<file path="config.mk">
export PLATFORM = asap7
export DESIGN_NAME = fp_add_sched_flat
export DESIGN_NICKNAME = d
export VERILOG_FILES = /design/src/rtl/fp_add_sched_if.sv /design/src/rtl/fp_add_sched.sv /design/src/flat_wrapper.sv
export SDC_FILE = /design/constraint.sdc
export NUM_CORES = 1
export LEC_CHECK = 0
export BUFFER_PORTS_ARGS = -buffer_cell BUFx2_ASAP7_75t_R
export CORE_UTILIZATION = 55
export CORNER = TC
export DETAILED_ROUTE_END_ITERATION = 7
export PLACE_DENSITY = 0.88
export SETUP_SLACK_MARGIN = 50.0
export SKIP_CTS_REPAIR_TIMING = 1
export SLEW_MARGIN = 25
export SYNTH_ARGS = -nofsm -noshare
export SYNTH_HDL_FRONTEND = slang
export SYNTH_SLANG_ARGS = --single-unit
export TNS_END_PERCENT = 50
</file>
<file path="constraint.sdc">
# times in ps, capacitances in fF
create_clock -name clk -period 690 [get_ports clk]
set_clock_uncertainty 15 [all_clocks]
set_input_delay 103.5 -clock clk [delete_from_list [all_inputs] [get_ports clk]]
set_output_delay 103.5 -clock clk [all_outputs]
set_load 5 [all_outputs]
</file>
<file path="src/rtl/fp_add_sched_if.sv">
// Requester-facing bundle of fp_add_sched: two request ports, a shared
// response channel, sticky status and completed-operation counters.
interface fp_add_sched_if #(
  parameter int CNT_W = 16
);
  // Valid/ready: a transfer happens on the rising edge where valid and ready are
  // both 1; valid and its payload stay stable until then, and ready may depend
  // combinationally on valid but valid never waits on ready.
  logic [1:0]       req_valid;
  logic [1:0]       req_ready;
  logic [31:0]      req_a0;
  logic [31:0]      req_b0;
  logic [31:0]      req_a1;
  logic [31:0]      req_b1;
  logic [2:0]       req_rmode0;
  logic [2:0]       req_rmode1;
  logic [1:0]       rsp_valid;
  logic [1:0]       rsp_ready;
  logic [31:0]      rsp_result;
  logic             rsp_ovf;
  logic             rsp_unf;
  logic             rsp_illegal;
  logic [1:0]       sticky_ovf;
  logic [1:0]       sticky_unf;
  logic [1:0]       sticky_clr;
  logic [CNT_W-1:0] op_cnt0;
  logic [CNT_W-1:0] op_cnt1;

  modport master (
    output req_valid, req_a0, req_b0, req_a1, req_b1, req_rmode0, req_rmode1,
    output rsp_ready, sticky_clr,
    input  req_ready, rsp_valid, rsp_result, rsp_ovf, rsp_unf, rsp_illegal,
    input  sticky_ovf, sticky_unf, op_cnt0, op_cnt1
  );

  modport slave (
    input  req_valid, req_a0, req_b0, req_a1, req_b1, req_rmode0, req_rmode1,
    input  rsp_ready, sticky_clr,
    output req_ready, rsp_valid, rsp_result, rsp_ovf, rsp_unf, rsp_illegal,
    output sticky_ovf, sticky_unf, op_cnt0, op_cnt1
  );
endinterface

</file>
<file path="src/rtl/fp_add_sched.sv">
// Shares one combinational fp_adder between two requesters: round-robin grant,
// registered operands, one-cycle result capture and a held response.
module fp_add_sched #(
  parameter int CNT_W = 16
) (
  input  logic               clk,
  input  logic               rst,
  fp_add_sched_if.slave      req,
  output logic [31:0]        add_a,
  output logic [31:0]        add_b,
  output logic [2:0]         add_rmode,
  input  logic [31:0]        add_result,
  input  logic               add_overflow,
  input  logic               add_underflow,
  output logic [1:0]         dbg_state
);

  typedef enum logic [1:0] {
    IDLE = 2'd0,
    EXEC = 2'd1,
    RESP = 2'd2
  } state_t;

  localparam logic [31:0] QNAN = 32'h7FC0_0000;

  state_t           state;
  logic             last_grant;
  logic             op_g;
  logic             op_illegal;
  logic             grant;
  logic [1:0]       req_ready_c;
  logic             req_fire;
  logic             rsp_fire;
  logic [31:0]      sel_a;
  logic [31:0]      sel_b;
  logic [2:0]       sel_rm;
  logic [1:0]       set_ovf;
  logic [1:0]       set_unf;
  logic [1:0]       rsp_valid_q;
  logic [31:0]      rsp_result_q;
  logic             rsp_ovf_q;
  logic             rsp_unf_q;
  logic             rsp_illegal_q;
  logic [1:0]       sticky_ovf_q;
  logic [1:0]       sticky_unf_q;
  logic [CNT_W-1:0] cnt0;
  logic [CNT_W-1:0] cnt1;

  // On a tie the port that did not win last time is granted.
  always_comb begin
    grant = 1'b0;
    case (req.req_valid)
      2'b01:   grant = 1'b0;
      2'b10:   grant = 1'b1;
      2'b11:   grant = ~last_grant;
      default: grant = 1'b0;
    endcase
    req_ready_c = 2'b00;
    if (state == IDLE) req_ready_c[grant] = req.req_valid[grant];
  end

  assign req_fire = |req_ready_c;
  assign rsp_fire = (state == RESP) && req.rsp_ready[op_g];
  assign sel_a    = grant ? req.req_a1 : req.req_a0;
  assign sel_b    = grant ? req.req_b1 : req.req_b0;
  assign sel_rm   = grant ? req.req_rmode1 : req.req_rmode0;

  always_comb begin
    set_ovf = 2'b00;
    set_unf = 2'b00;
    if (rsp_fire) begin
      set_ovf[op_g] = rsp_ovf_q;
      set_unf[op_g] = rsp_unf_q;
    end
  end

  always_ff @(posedge clk) begin
    if (rst) begin
      state         <= IDLE;
      last_grant    <= 1'b1;
      op_g          <= 1'b0;
      op_illegal    <= 1'b0;
      add_a         <= '0;
      add_b         <= '0;
      add_rmode     <= 3'd0;
      rsp_valid_q   <= 2'b00;
      rsp_result_q  <= '0;
      rsp_ovf_q     <= 1'b0;
      rsp_unf_q     <= 1'b0;
      rsp_illegal_q <= 1'b0;
      sticky_ovf_q  <= 2'b00;
      sticky_unf_q  <= 2'b00;
      cnt0          <= '0;
      cnt1          <= '0;
    end else begin
      case (state)
        IDLE: begin
          // The adder operand registers double as the operand latch, so the
          // adder inputs only move when a new operation is accepted.
          if (req_fire) begin
            add_a      <= sel_a;
            add_b      <= sel_b;
            add_rmode  <= (sel_rm > 3'd4) ? 3'd0 : sel_rm;
            op_illegal <= (sel_rm > 3'd4);
            op_g       <= grant;
            last_grant <= grant;
            state      <= EXEC;
          end
        end
        EXEC: begin
          rsp_result_q  <= op_illegal ? QNAN : add_result;
          rsp_ovf_q     <= ~op_illegal & add_overflow;
          rsp_unf_q     <= ~op_illegal & add_underflow;
          rsp_illegal_q <= op_illegal;
          rsp_valid_q   <= op_g ? 2'b10 : 2'b01;
          state         <= RESP;
        end
        RESP: begin
          if (rsp_fire) begin
            rsp_valid_q <= 2'b00;
            if (!op_g && (cnt0 != '1)) cnt0 <= cnt0 + 1'b1;
            if (op_g && (cnt1 != '1)) cnt1 <= cnt1 + 1'b1;
            state <= IDLE;
          end
        end
        default: state <= IDLE;
      endcase
      // A flag raised by a response overrides a clear in the same cycle.
      sticky_ovf_q <= set_ovf | (sticky_ovf_q & ~req.sticky_clr);
      sticky_unf_q <= set_unf | (sticky_unf_q & ~req.sticky_clr);
    end
  end

  assign req.req_ready   = req_ready_c;
  assign req.rsp_valid   = rsp_valid_q;
  assign req.rsp_result  = rsp_result_q;
  assign req.rsp_ovf     = rsp_ovf_q;
  assign req.rsp_unf     = rsp_unf_q;
  assign req.rsp_illegal = rsp_illegal_q;
  assign req.sticky_ovf  = sticky_ovf_q;
  assign req.sticky_unf  = sticky_unf_q;
  assign req.op_cnt0     = cnt0;
  assign req.op_cnt1     = cnt1;
  assign dbg_state       = state;

endmodule

</file>
<file path="src/flat_wrapper.sv">
// flat-port wrapper written by rule: the top's interface ports become plain ports
module fp_add_sched_flat 
#(
  parameter int CNT_W = 16
)
  (clk, rst, add_a, add_b, add_rmode, add_result, add_overflow, add_underflow, dbg_state, req_req_valid, req_req_a0, req_req_b0, req_req_a1, req_req_b1, req_req_rmode0, req_req_rmode1, req_rsp_ready, req_sticky_clr, req_req_ready, req_rsp_valid, req_rsp_result, req_rsp_ovf, req_rsp_unf, req_rsp_illegal, req_sticky_ovf, req_sticky_unf, req_op_cnt0, req_op_cnt1);
  fp_add_sched_if #(.CNT_W(CNT_W)) req_i ();
  input  logic clk;
  input  logic rst;
  output logic [31:0] add_a;
  output logic [31:0] add_b;
  output logic [2:0] add_rmode;
  input  logic [31:0] add_result;
  input  logic add_overflow;
  input  logic add_underflow;
  output logic [1:0] dbg_state;
  input wire logic [$bits(req_i.req_valid)-1:0] req_req_valid;
  input wire logic [$bits(req_i.req_a0)-1:0] req_req_a0;
  input wire logic [$bits(req_i.req_b0)-1:0] req_req_b0;
  input wire logic [$bits(req_i.req_a1)-1:0] req_req_a1;
  input wire logic [$bits(req_i.req_b1)-1:0] req_req_b1;
  input wire logic [$bits(req_i.req_rmode0)-1:0] req_req_rmode0;
  input wire logic [$bits(req_i.req_rmode1)-1:0] req_req_rmode1;
  input wire logic [$bits(req_i.rsp_ready)-1:0] req_rsp_ready;
  input wire logic [$bits(req_i.sticky_clr)-1:0] req_sticky_clr;
  output wire logic [$bits(req_i.req_ready)-1:0] req_req_ready;
  output wire logic [$bits(req_i.rsp_valid)-1:0] req_rsp_valid;
  output wire logic [$bits(req_i.rsp_result)-1:0] req_rsp_result;
  output wire logic [$bits(req_i.rsp_ovf)-1:0] req_rsp_ovf;
  output wire logic [$bits(req_i.rsp_unf)-1:0] req_rsp_unf;
  output wire logic [$bits(req_i.rsp_illegal)-1:0] req_rsp_illegal;
  output wire logic [$bits(req_i.sticky_ovf)-1:0] req_sticky_ovf;
  output wire logic [$bits(req_i.sticky_unf)-1:0] req_sticky_unf;
  output wire logic [$bits(req_i.op_cnt0)-1:0] req_op_cnt0;
  output wire logic [$bits(req_i.op_cnt1)-1:0] req_op_cnt1;
  assign req_i.req_valid = req_req_valid;
  assign req_i.req_a0 = req_req_a0;
  assign req_i.req_b0 = req_req_b0;
  assign req_i.req_a1 = req_req_a1;
  assign req_i.req_b1 = req_req_b1;
  assign req_i.req_rmode0 = req_req_rmode0;
  assign req_i.req_rmode1 = req_req_rmode1;
  assign req_i.rsp_ready = req_rsp_ready;
  assign req_i.sticky_clr = req_sticky_clr;
  assign req_req_ready = req_i.req_ready;
  assign req_rsp_valid = req_i.rsp_valid;
  assign req_rsp_result = req_i.rsp_result;
  assign req_rsp_ovf = req_i.rsp_ovf;
  assign req_rsp_unf = req_i.rsp_unf;
  assign req_rsp_illegal = req_i.rsp_illegal;
  assign req_sticky_ovf = req_i.sticky_ovf;
  assign req_sticky_unf = req_i.sticky_unf;
  assign req_op_cnt0 = req_i.op_cnt0;
  assign req_op_cnt1 = req_i.op_cnt1;
  fp_add_sched #(.CNT_W(CNT_W)) u_core (.clk(clk), .rst(rst), .req(req_i), .add_a(add_a), .add_b(add_b), .add_rmode(add_rmode), .add_result(add_result), .add_overflow(add_overflow), .add_underflow(add_underflow), .dbg_state(dbg_state));
endmodule
</file>
==> results of run 1 <==
final timing paths:
check,from,to,slack (ps)
hold / removal,req_sticky_clr[0],u_core.req.sticky_ovf[0],34
setup reg to reg,u_core.req.op_cnt1[2],u_core.req.op_cnt1[14],356
setup / recovery,u_core.last_grant,req_req_ready[0],292
hold reg to reg,u_core.req.op_cnt0[15],u_core.req.op_cnt0[15],42
area by class of cell:
class,instances,area share
Clock inverter,7,0.00794
Tap cell,100,0.0217
Timing Repair Buffer,329,0.183
Multi-Input combinational cell,530,0.384
Sequential cell,145,0.315
Clock buffer,25,0.0382
Inverter,149,0.0489
placed cells by master, fill, tap and decap left out:
cell type	count
BUFx24	2
AO21x1	30
INVx3	3
AOI21x1	10
BUFx10	20
OR5x1	8
NOR2x1	10
CKINVDCx5p33	2
AND4x1	2
BUFx4	1
AND5x1	2
INVx1	146
OA21x2	8
OAI22x1	4
OAI21x1	10
AND3x1	42
BUFx3	5
OR4x2	2
XNOR2x2	10
OA211x2	81
BUFx12f	1
AOI211x1	3
INVx2	3
NOR3x1	4
BUFx6f	3
OR4x1	13
OR5x2	1
BUFx2	321
BUFx4f	1
OR3x1	88
DFFHQNx1	145
OR2x2	9
NAND2x1	12
AND2x2	181
INVx5	2
cell usage after synthesis (12+ instances only):
cell type,count
OR3x1,88
BUFx2,58
OR4x1,13
AND3x1,42
INVx1,147
AO21x1,30
NAND2x1,12
OA211x2,81
DFFHQNx1,145
AND2x2,181
layer usage:
layer | track usage | part of all wire | vias to the layer above
M4 | 0.0890 | 0.19 | 167
M5 | 0.0499 | 0.065 | 2
M6 | 0 | 0 | 0
M1 | - | - | 3465
M7 | 0 | 0 | -
M2 | 0.243 | 0.33 | 4295
M3 | 0.218 | 0.42 | 645
cells by family after synthesis:
logic type                count (synthesis)  synth area share
and+or+nand+nor                         374             0.320
buffers and inverters                   210             0.107
AOI/OAI and AO/OA                       146             0.155
DFF                                     145             0.402
xor gates and xnor gates                 10            0.0153
sequential cells by signal (all words and copies together), names as in the netlist:
register                flops
u_core.add_rmode            3
u_core.req.op_cnt0         16
u_core.req.rsp_ovf          1
u_core.dbg_state            2
u_core.req.sticky_unf       2
u_core.req.sticky_ovf       2
u_core.op_g                 1
u_core.req.op_cnt1         16
u_core.req.rsp_unf          1
u_core.last_grant           1
u_core.add_a               32
u_core.req.rsp_result      32
u_core.req.rsp_valid        2
u_core.op_illegal           1
u_core.req.rsp_illegal      1
u_core.add_b               32
per-stage QoR:
step	instances	power, mW	cell area (sq um)
6_report	1285	0.731	134
2_1_floorplan	885	0.430	105
3_3_place_gp	1249	0.473	127
5_1_grt	1285	0.749	134
4_1_cts	1283	0.731	134
3_5_place_dp	1251	0.476	127
critical path, cell delays in order (launching register included):
cell	delay (ps)
DFFHQNx1	72
OAI21x1	61
AND2x2	33
BUFx2	28
power breakdown:
group,leakage (nW),internal (mW),switching [mW],total [mW]
Sequential,32.4,0.280,0.00851,0.288
Clock,8.43,0.159,0.102,0.261
Combinational,86.2,0.0850,0.0970,0.182
Total,127,0.523,0.208,0.731
==> metrics.cfg, run 1 <==
[pwr]
p_leak_nw=127
ir_drop_mv=2.06
powerDensity_nw_per_um2=5450

[timing]
max-slew-margin-rel=0.381
rsz0062_at_grt=false
hold_slack_ps=33.6
fmax_mhz=2510
setup_tns_ps=0
setup-violations-final=0
finalCriticalPeriod_ps=398
drv_slew=0
worst_pin_slew_ps=198
timing.final.crit_share=0.577
postLayoutSetupSlackWorst_ps=292
final_hold_viol_count=0

[die]
num_rows=50
die_w_um=15.8
die_y_um=15.8
start_util=0.565
core_area_sq_um=186
ios=320
dieArea_sq_um=250

[clock_tree]
clk_path_buf_depth=2
cts_buffers=17
clkTransAtPathRegs_ps=16
cts_htree_levels=4
cts_sinks=145
clkLatencyLatePin_ps=83
cts_root_buffer=BUFx4
cts_tree=done

[synthesis]
yosysSeqAreaShare=0.402
yosysTopAreaCellShare=0.402
netlist_area_sq_um=105
avgSynthCellArea_sq_um=0.119
synth_async_sr_flop_share=0
ys.flop_type=DFFHQNx1
syn-num-nets=1061
postSynthCellCount=885
yosys-top-cells-area=DFFHQNx1 (40%), AND2x2 (15%), OA211x2 (9.0%)
ys_warn_count=1
synth_top_area_cell=DFFHQNx1
synth_cell_types=27
synth_seq_cells=145

[layout]
nFillCells=970
drive_gt1_frac=0.554
final_util=0.721
area_growth_syn_to_layout_pct=27.6
multi_input_area_sq_um=51.6
diodes=0
regArea_sq_um=42.3
nNetsFinal=1348

[routing]
wl_per_cell_um=1.97
finalWirelength_um=2540
m3_length_um=1070
vias=8574
wirelength_m2_um=828
via_per_inst=6.67
route.m4.wl_um=474
first_pass_iters=4
post-route-drc-count=0
route.antenna.remaining_nets=0
first_iter_violations=277

[global_routing]
grt_max_degree=74
grt_pass1_wl_um=3890
track_usage=0.121
grt_overflow=0
grt_pass1_vias=8088

[worst_setup_path]
cp-start-kind=flip-flop
worstSetupPathType=flip-flop to primary output
ff2ff_path_depth=5
worstPathArrival_ps=279
worstPathRequired_ps=572
critPathCaptureType=primary output
critPathMaxFanout=14

[placed_design]
dpl.hpwl_um=1920
numPortBuffers=319
gp_congestion=0.591
pre_cts_ws_ps=270

[run]
maxCapViolCount=0

[hold_path]
whs_path_depth=3
hold_path.class=primary input to flip-flop

[run_status]
outcome=finished, final reports clean

Note: power is estimated with default switching activity, not from simulation.
==> run 2: changes to the inputs <==
--- a/config.mk
+++ b/config.mk
@@ -6,10 +6,10 @@
 export NUM_CORES = 1
 export LEC_CHECK = 0
 export BUFFER_PORTS_ARGS = -buffer_cell BUFx2_ASAP7_75t_R
-export CORE_UTILIZATION = 55
+export CORE_UTILIZATION = 46
 export CORNER = TC
 export DETAILED_ROUTE_END_ITERATION = 7
-export PLACE_DENSITY = 0.88
+export PLACE_DENSITY = 0.79
 export SETUP_SLACK_MARGIN = 50.0
 export SKIP_CTS_REPAIR_TIMING = 1
 export SLEW_MARGIN = 25
==> constraint.sdc (replaced) <==
# times in ps, capacitances in fF
create_clock -name clk -period 320 [get_ports clk]
set_clock_uncertainty 15 [all_clocks]
set_input_delay 48 -clock clk [delete_from_list [all_inputs] [get_ports clk]]
set_output_delay 48 -clock clk [all_outputs]
set_load 5 [all_outputs]
==> metrics.cfg, run 2 (synthesis results as in run 1) <==
[run_status]
outcome=complete, but fails checks
violations=negative setup slack

[die]
die_w_um=17.1
core_area_sq_um=224
start_util=0.470
die_y_um=17.1
dieArea_sq_um=293
num_rows=55
ios=320

[layout]
stdcell_count=1399
final_common_cell=BUFx2
layout_common_cells=BUFx2 (346), AND2x2 (173), DFFHQNx1 (143)
nNetsFinal=1453
final_util=0.656
diodes=0
finalInstanceArea_sq_um=147
area_growth_syn_to_layout_pct=39.6
drive_gt1_frac=0.607

[pwr]
swShare=0.282
ir_drop_mv=3.52
power_frac_comb=0.259
switchingPower_mw=0.466
clockPowerShare=0.368
power_frac_seq=0.372
p_leak_nw=150
powerDensity_nw_per_um2=11300
p_int_mw=1.19

[global_routing]
globalRoutem3Util=0.185
grtUsagem2=0.226
grt_pass1_vias=8259
grt_pass1_wl_um=4070
track_usage=0.106
top_usage_layer=M2
grt_max_degree=59
grt_overflow=0
global_route.usage.m4=0.0757

[placed_design]
numPortBuffers=319
dp_cells=1294
dpl.hpwl_um=1990
gp_congestion=0.571
place_area_sq_um=131
pre_cts_ws_ps=19.8

[routing]
first_pass_iters=3
m3_length_um=1260
vias=9241
route.antenna.remaining_nets=0
route.m4.wl_um=441
via_per_inst=6.61
wl_per_cell_um=2.01
post-route-drc-count=0
finalWirelength_um=2810
wirelength_m2_um=969
first_iter_violations=145

[timing]
timing.final.crit_share=1.01
max-slew-margin-rel=0.703
postLayoutSetupSlackWorst_ps=-3.75
finalCriticalPeriod_ps=324
setup_tns_ps=-3.75
drv_slew=0
rsz0062_at_grt=true
setup-violations-final=1
final_hold_viol_count=0
worst_pin_slew_ps=95.0
fmax_mhz=3090

[clock_tree]
clkLatencyLatePin_ps=85
clk_path_buf_depth=2
cts_buffers=17
clkTransAtPathRegs_ps=15
cts_root_buffer=BUFx4
cts_tree=done
cts_sinks=145
cts_htree_levels=4

[worst_setup_path]
worstSetupPathType=flip-flop to primary output
critPathCaptureType=primary output
worstPathRequired_ps=257
crit_chain=BUFx3, OAI21x1, BUFx6f, AND2x4, BUFx6f
cp_common_cell=BUFx6f
worstPathArrival_ps=261
cp_slowest_cell=DFFHQNx1
reg2reg_slack_ps=26
cp-start-kind=flip-flop
cpPeakStageDelay_ps=69
critPathMaxFanout=6

[hold_path]
hold_path.class=primary input to flip-flop

[run]
maxCapViolCount=0

==> run 2: cell count changes in the layout (fill, tap and decap cells not counted), moves of 4 or more <==
| cell | delta |
|---|---|
| AND2x2 | -8 |
| AND2x4 | +8 |
| BUFx2 | +25 |
| BUFx3 | +56 |
| BUFx4f | +4 |
| BUFx6f | +16 |
| INVx1 | -11 |
| INVx2 | +6 |
==> run 2: worst max-delay path, delay by kind of cell (launching register included) <==
| family | cells | cell delay [ps] |
|---|---|---|
| simple gates | 1 | 19 |
| compound gates | 1 | 17 |
| buf+inv | 3 | 70 |
| flops | 1 | 69 |
==> run 2: layout make-up <==
| class | count | area [sq um] |
|---|---|---|
| Clock buffer | 25 | 5.63 |
| Clock inverter | 6 | 0.598 |
| Fill cell | 1100 | 77.0 |
| Inverter | 149 | 6.85 |
| Multi-Input combinational cell | 530 | 53.0 |
| Sequential cell | 145 | 42.3 |
| Tap cell | 110 | 3.21 |
| Timing Repair Buffer | 434 | 35.2 |
==> run 2: final timing paths <==
kind	to	start	cells after the start
worst min-delay path	u_core.last_grant	req_req_valid[1]	3
worst min register to register	u_core.req.op_cnt1[15]	u_core.req.op_cnt1[15]	1
worst max register to register	u_core.req.op_cnt0[10]	u_core.req.op_cnt0[15]	5
worst max-delay path	req_req_ready[0]	u_core.last_grant	5
==> run 2: power groups by stage <==
stage               sequential [mW]  combinational (mW)  clock (mW)
finish                        0.617               0.430       0.610
floorplan                     0.632               0.295           0
global route                  0.618               0.446       0.629
global placement              0.634               0.397           0
detailed placement            0.635               0.398           0
CTS                           0.618               0.399       0.613
==> run 2: metal layers <==
metal,vias to the layer above,share of wire
M1,3673,-
M2,4696,0.34
M3,696,0.45
M4,176,0.16
M5,0,0.051
M6,0,0
M7,-,0
==> run 2: per-stage QoR <==
step | power (mW) | hold slack (ps)
2_1_floorplan | 0.927 | 39.7
3_3_place_gp | 1.03 | 41.3
3_5_place_dp | 1.03 | 43.3
4_1_cts | 1.63 | -24.7
5_1_grt | 1.69 | 3.79
6_report | 1.66 | 8.36
==> run 3: changes to the inputs <==
--- a/config.mk
+++ b/config.mk
@@ -5,8 +5,9 @@
 export SDC_FILE = /design/constraint.sdc
 export NUM_CORES = 1
 export LEC_CHECK = 0
+export ABC_AREA = 1
 export BUFFER_PORTS_ARGS = -buffer_cell BUFx2_ASAP7_75t_R
-export CORE_UTILIZATION = 46
+export CORE_UTILIZATION = 47
 export CORNER = TC
 export DETAILED_ROUTE_END_ITERATION = 7
 export PLACE_DENSITY = 0.79
==> metrics.cfg, run 3 <==
[timing]
max-slew-margin-rel=0.335
fmax_mhz=3120
finalCriticalPeriod_ps=320
postLayoutSetupSlackWorst_ps=-0.241
hold_slack_ps=-12.0
worst_pin_slew_ps=213
setup_tns_ps=-0.241
setup-violations-final=1
drv_slew=0
final_hold_viol_count=12
rsz0062_at_grt=true
timing.final.crit_share=1.00

[run_status]
violations=negative hold slack, negative setup slack
outcome=complete, but fails checks

[worst_setup_path]
cp_top_family=flip-flops
cp_slowest_cell=DFFHQNx2
crit_chain=NAND2x2, INVx2, NAND2x2, NOR2x1, BUFx3
cp_common_cell=NAND2x2
critPathCaptureType=primary output
cp-start-kind=flip-flop
crit_buf_inv=2
worstPathArrival_ps=257
critPathMaxFanout=5
worstSetupPathType=flip-flop to primary output
cpPeakStageDelay_ps=73
worstPathRequired_ps=257

[placed_design]
dp_cells=1352
gp_congestion=0.597
numPortBuffers=319
dpl.hpwl_um=2130

[routing]
first_iter_violations=189
post-route-drc-count=0
wl_per_cell_um=1.96
vias=11000
first_pass_iters=4
route.antenna.remaining_nets=0
via_per_inst=6.40
finalWirelength_um=3360

[synthesis]
synth_cell_types=29
syn-num-nets=1125
ys_warn_count=1
postSynthCellCount=949
avgSynthCellArea_sq_um=0.121
yosysTopAreaCellShare=0.369
synth.top_cells.by_count=AOI21x1 (170), INVx1 (165), DFFHQNx1 (145), AND2x2 (102), AO21x1 (72)
ys.flop_type=DFFHQNx1
synth_seq_cells=145
synth_async_sr_flop_share=0
netlist_area_sq_um=114
synth_top_area_cell=DFFHQNx1
yosysMostFrequentCell=AOI21x1
yosys-top-cells-area=DFFHQNx1 (37%), AOI21x1 (17%), AND2x2 (7.8%)
yosysSeqAreaShare=0.369

[clock_tree]
cts_tree=done
clkLatencyLatePin_ps=85
cts_sinks=145
clkTransAtPathRegs_ps=15
cts_htree_levels=4
cts_root_buffer=BUFx4
clk_path_buf_depth=2
cts_buffers=17

[die]
ios=320
dieArea_sq_um=310
die_y_um=17.6
num_rows=57
die_w_um=17.6
start_util=0.478
core_area_sq_um=239

[pwr]
p_total_mw=1.71
powerDensity_nw_per_um2=9850
p_leak_nw=165
ir_drop_mv=6.13

[layout]
drive_gt1_frac=0.564
layout_common_cells=BUFx2 (575), AOI21x1 (170), DFFHQNx1 (143)
final_common_cell=BUFx2
nNetsFinal=1766
diodes=0
area_growth_syn_to_layout_pct=51.7
stdcell_count=1716
final_util=0.725

[hold_path]
hold_path.class=primary input to flip-flop

[global_routing]
grt_max_degree=95
grt_overflow=0
track_usage=0.106
grt_pass1_vias=8591
grt_pass1_wl_um=4200

[run]
maxCapViolCount=0

==> run 3: worst paths after layout <==
check	from	slack [ps]	depth (start not counted)	to
max reg2reg	u_core.dbg_state[1]	25	8	u_core.req.op_cnt1[7]
max	u_core.dbg_state[1]	-0.2	5	req_req_ready[0]
min	req_req_b0[18]	-12	4	u_core.add_b[18]
min reg2reg	u_core.req.op_cnt1[11]	43	1	u_core.req.op_cnt1[11]
==> run 3: worst reg2reg max path: stages, from the launching register on <==
cell	delay [ps]
DFFHQNx2	73
BUFx3	30
BUFx6f	18
NOR2x2	21
NAND2x2	24
AOI21x1	33
INVx2	29
NAND2x1	26
AOI21x1	15
==> run 3: cell families after synthesis <==
| kind of cell | after synthesis | share of synthesized area |
|---|---|---|
| AOI/OAI and AO/OA | 313 | 0.303 |
| xor gates and xnor gates | 8 | 0.0112 |
| buffers and inverters | 222 | 0.107 |
| DFF | 145 | 0.369 |
| and+or+nand+nor | 261 | 0.210 |
==> run 3: layer usage <==
metal  routed length [um]  track usage  up-vias
M1                      -            -     4291
M2                   1040        0.213     5609
M3                   1660        0.197      872
M5                    173       0.0378        2
M6                      0            0        0
M4                    485       0.0777      215
M7                      0            0        -
==> run 3: power breakdown <==
group	switching, mW	internal [mW]
combinational	0.272	0.218
clock	0.227	0.366
sequential	0.0240	0.605
total	0.522	1.19
==> run 3: cell type report <==
class	instances	area, sq um
Inverter	170	8.09
Tap cell	114	3.32
Timing Repair inverter	1	0.102
Multi-Input combinational cell	582	61.3
Fill cell	948	65.7
Clock inverter	7	0.656
Sequential cell	145	42.3
Clock buffer	24	5.37
Timing Repair Buffer	673	52.5
==> run 3: per-stage QoR <==
step	setup WS [ps]	area, sq um
after floorplan	54.7	114
after global placement	45.0	139
after detailed placement	43.3	139
after CTS	-33.3	145
after global routing	-11.3	174
final	-0.241	174
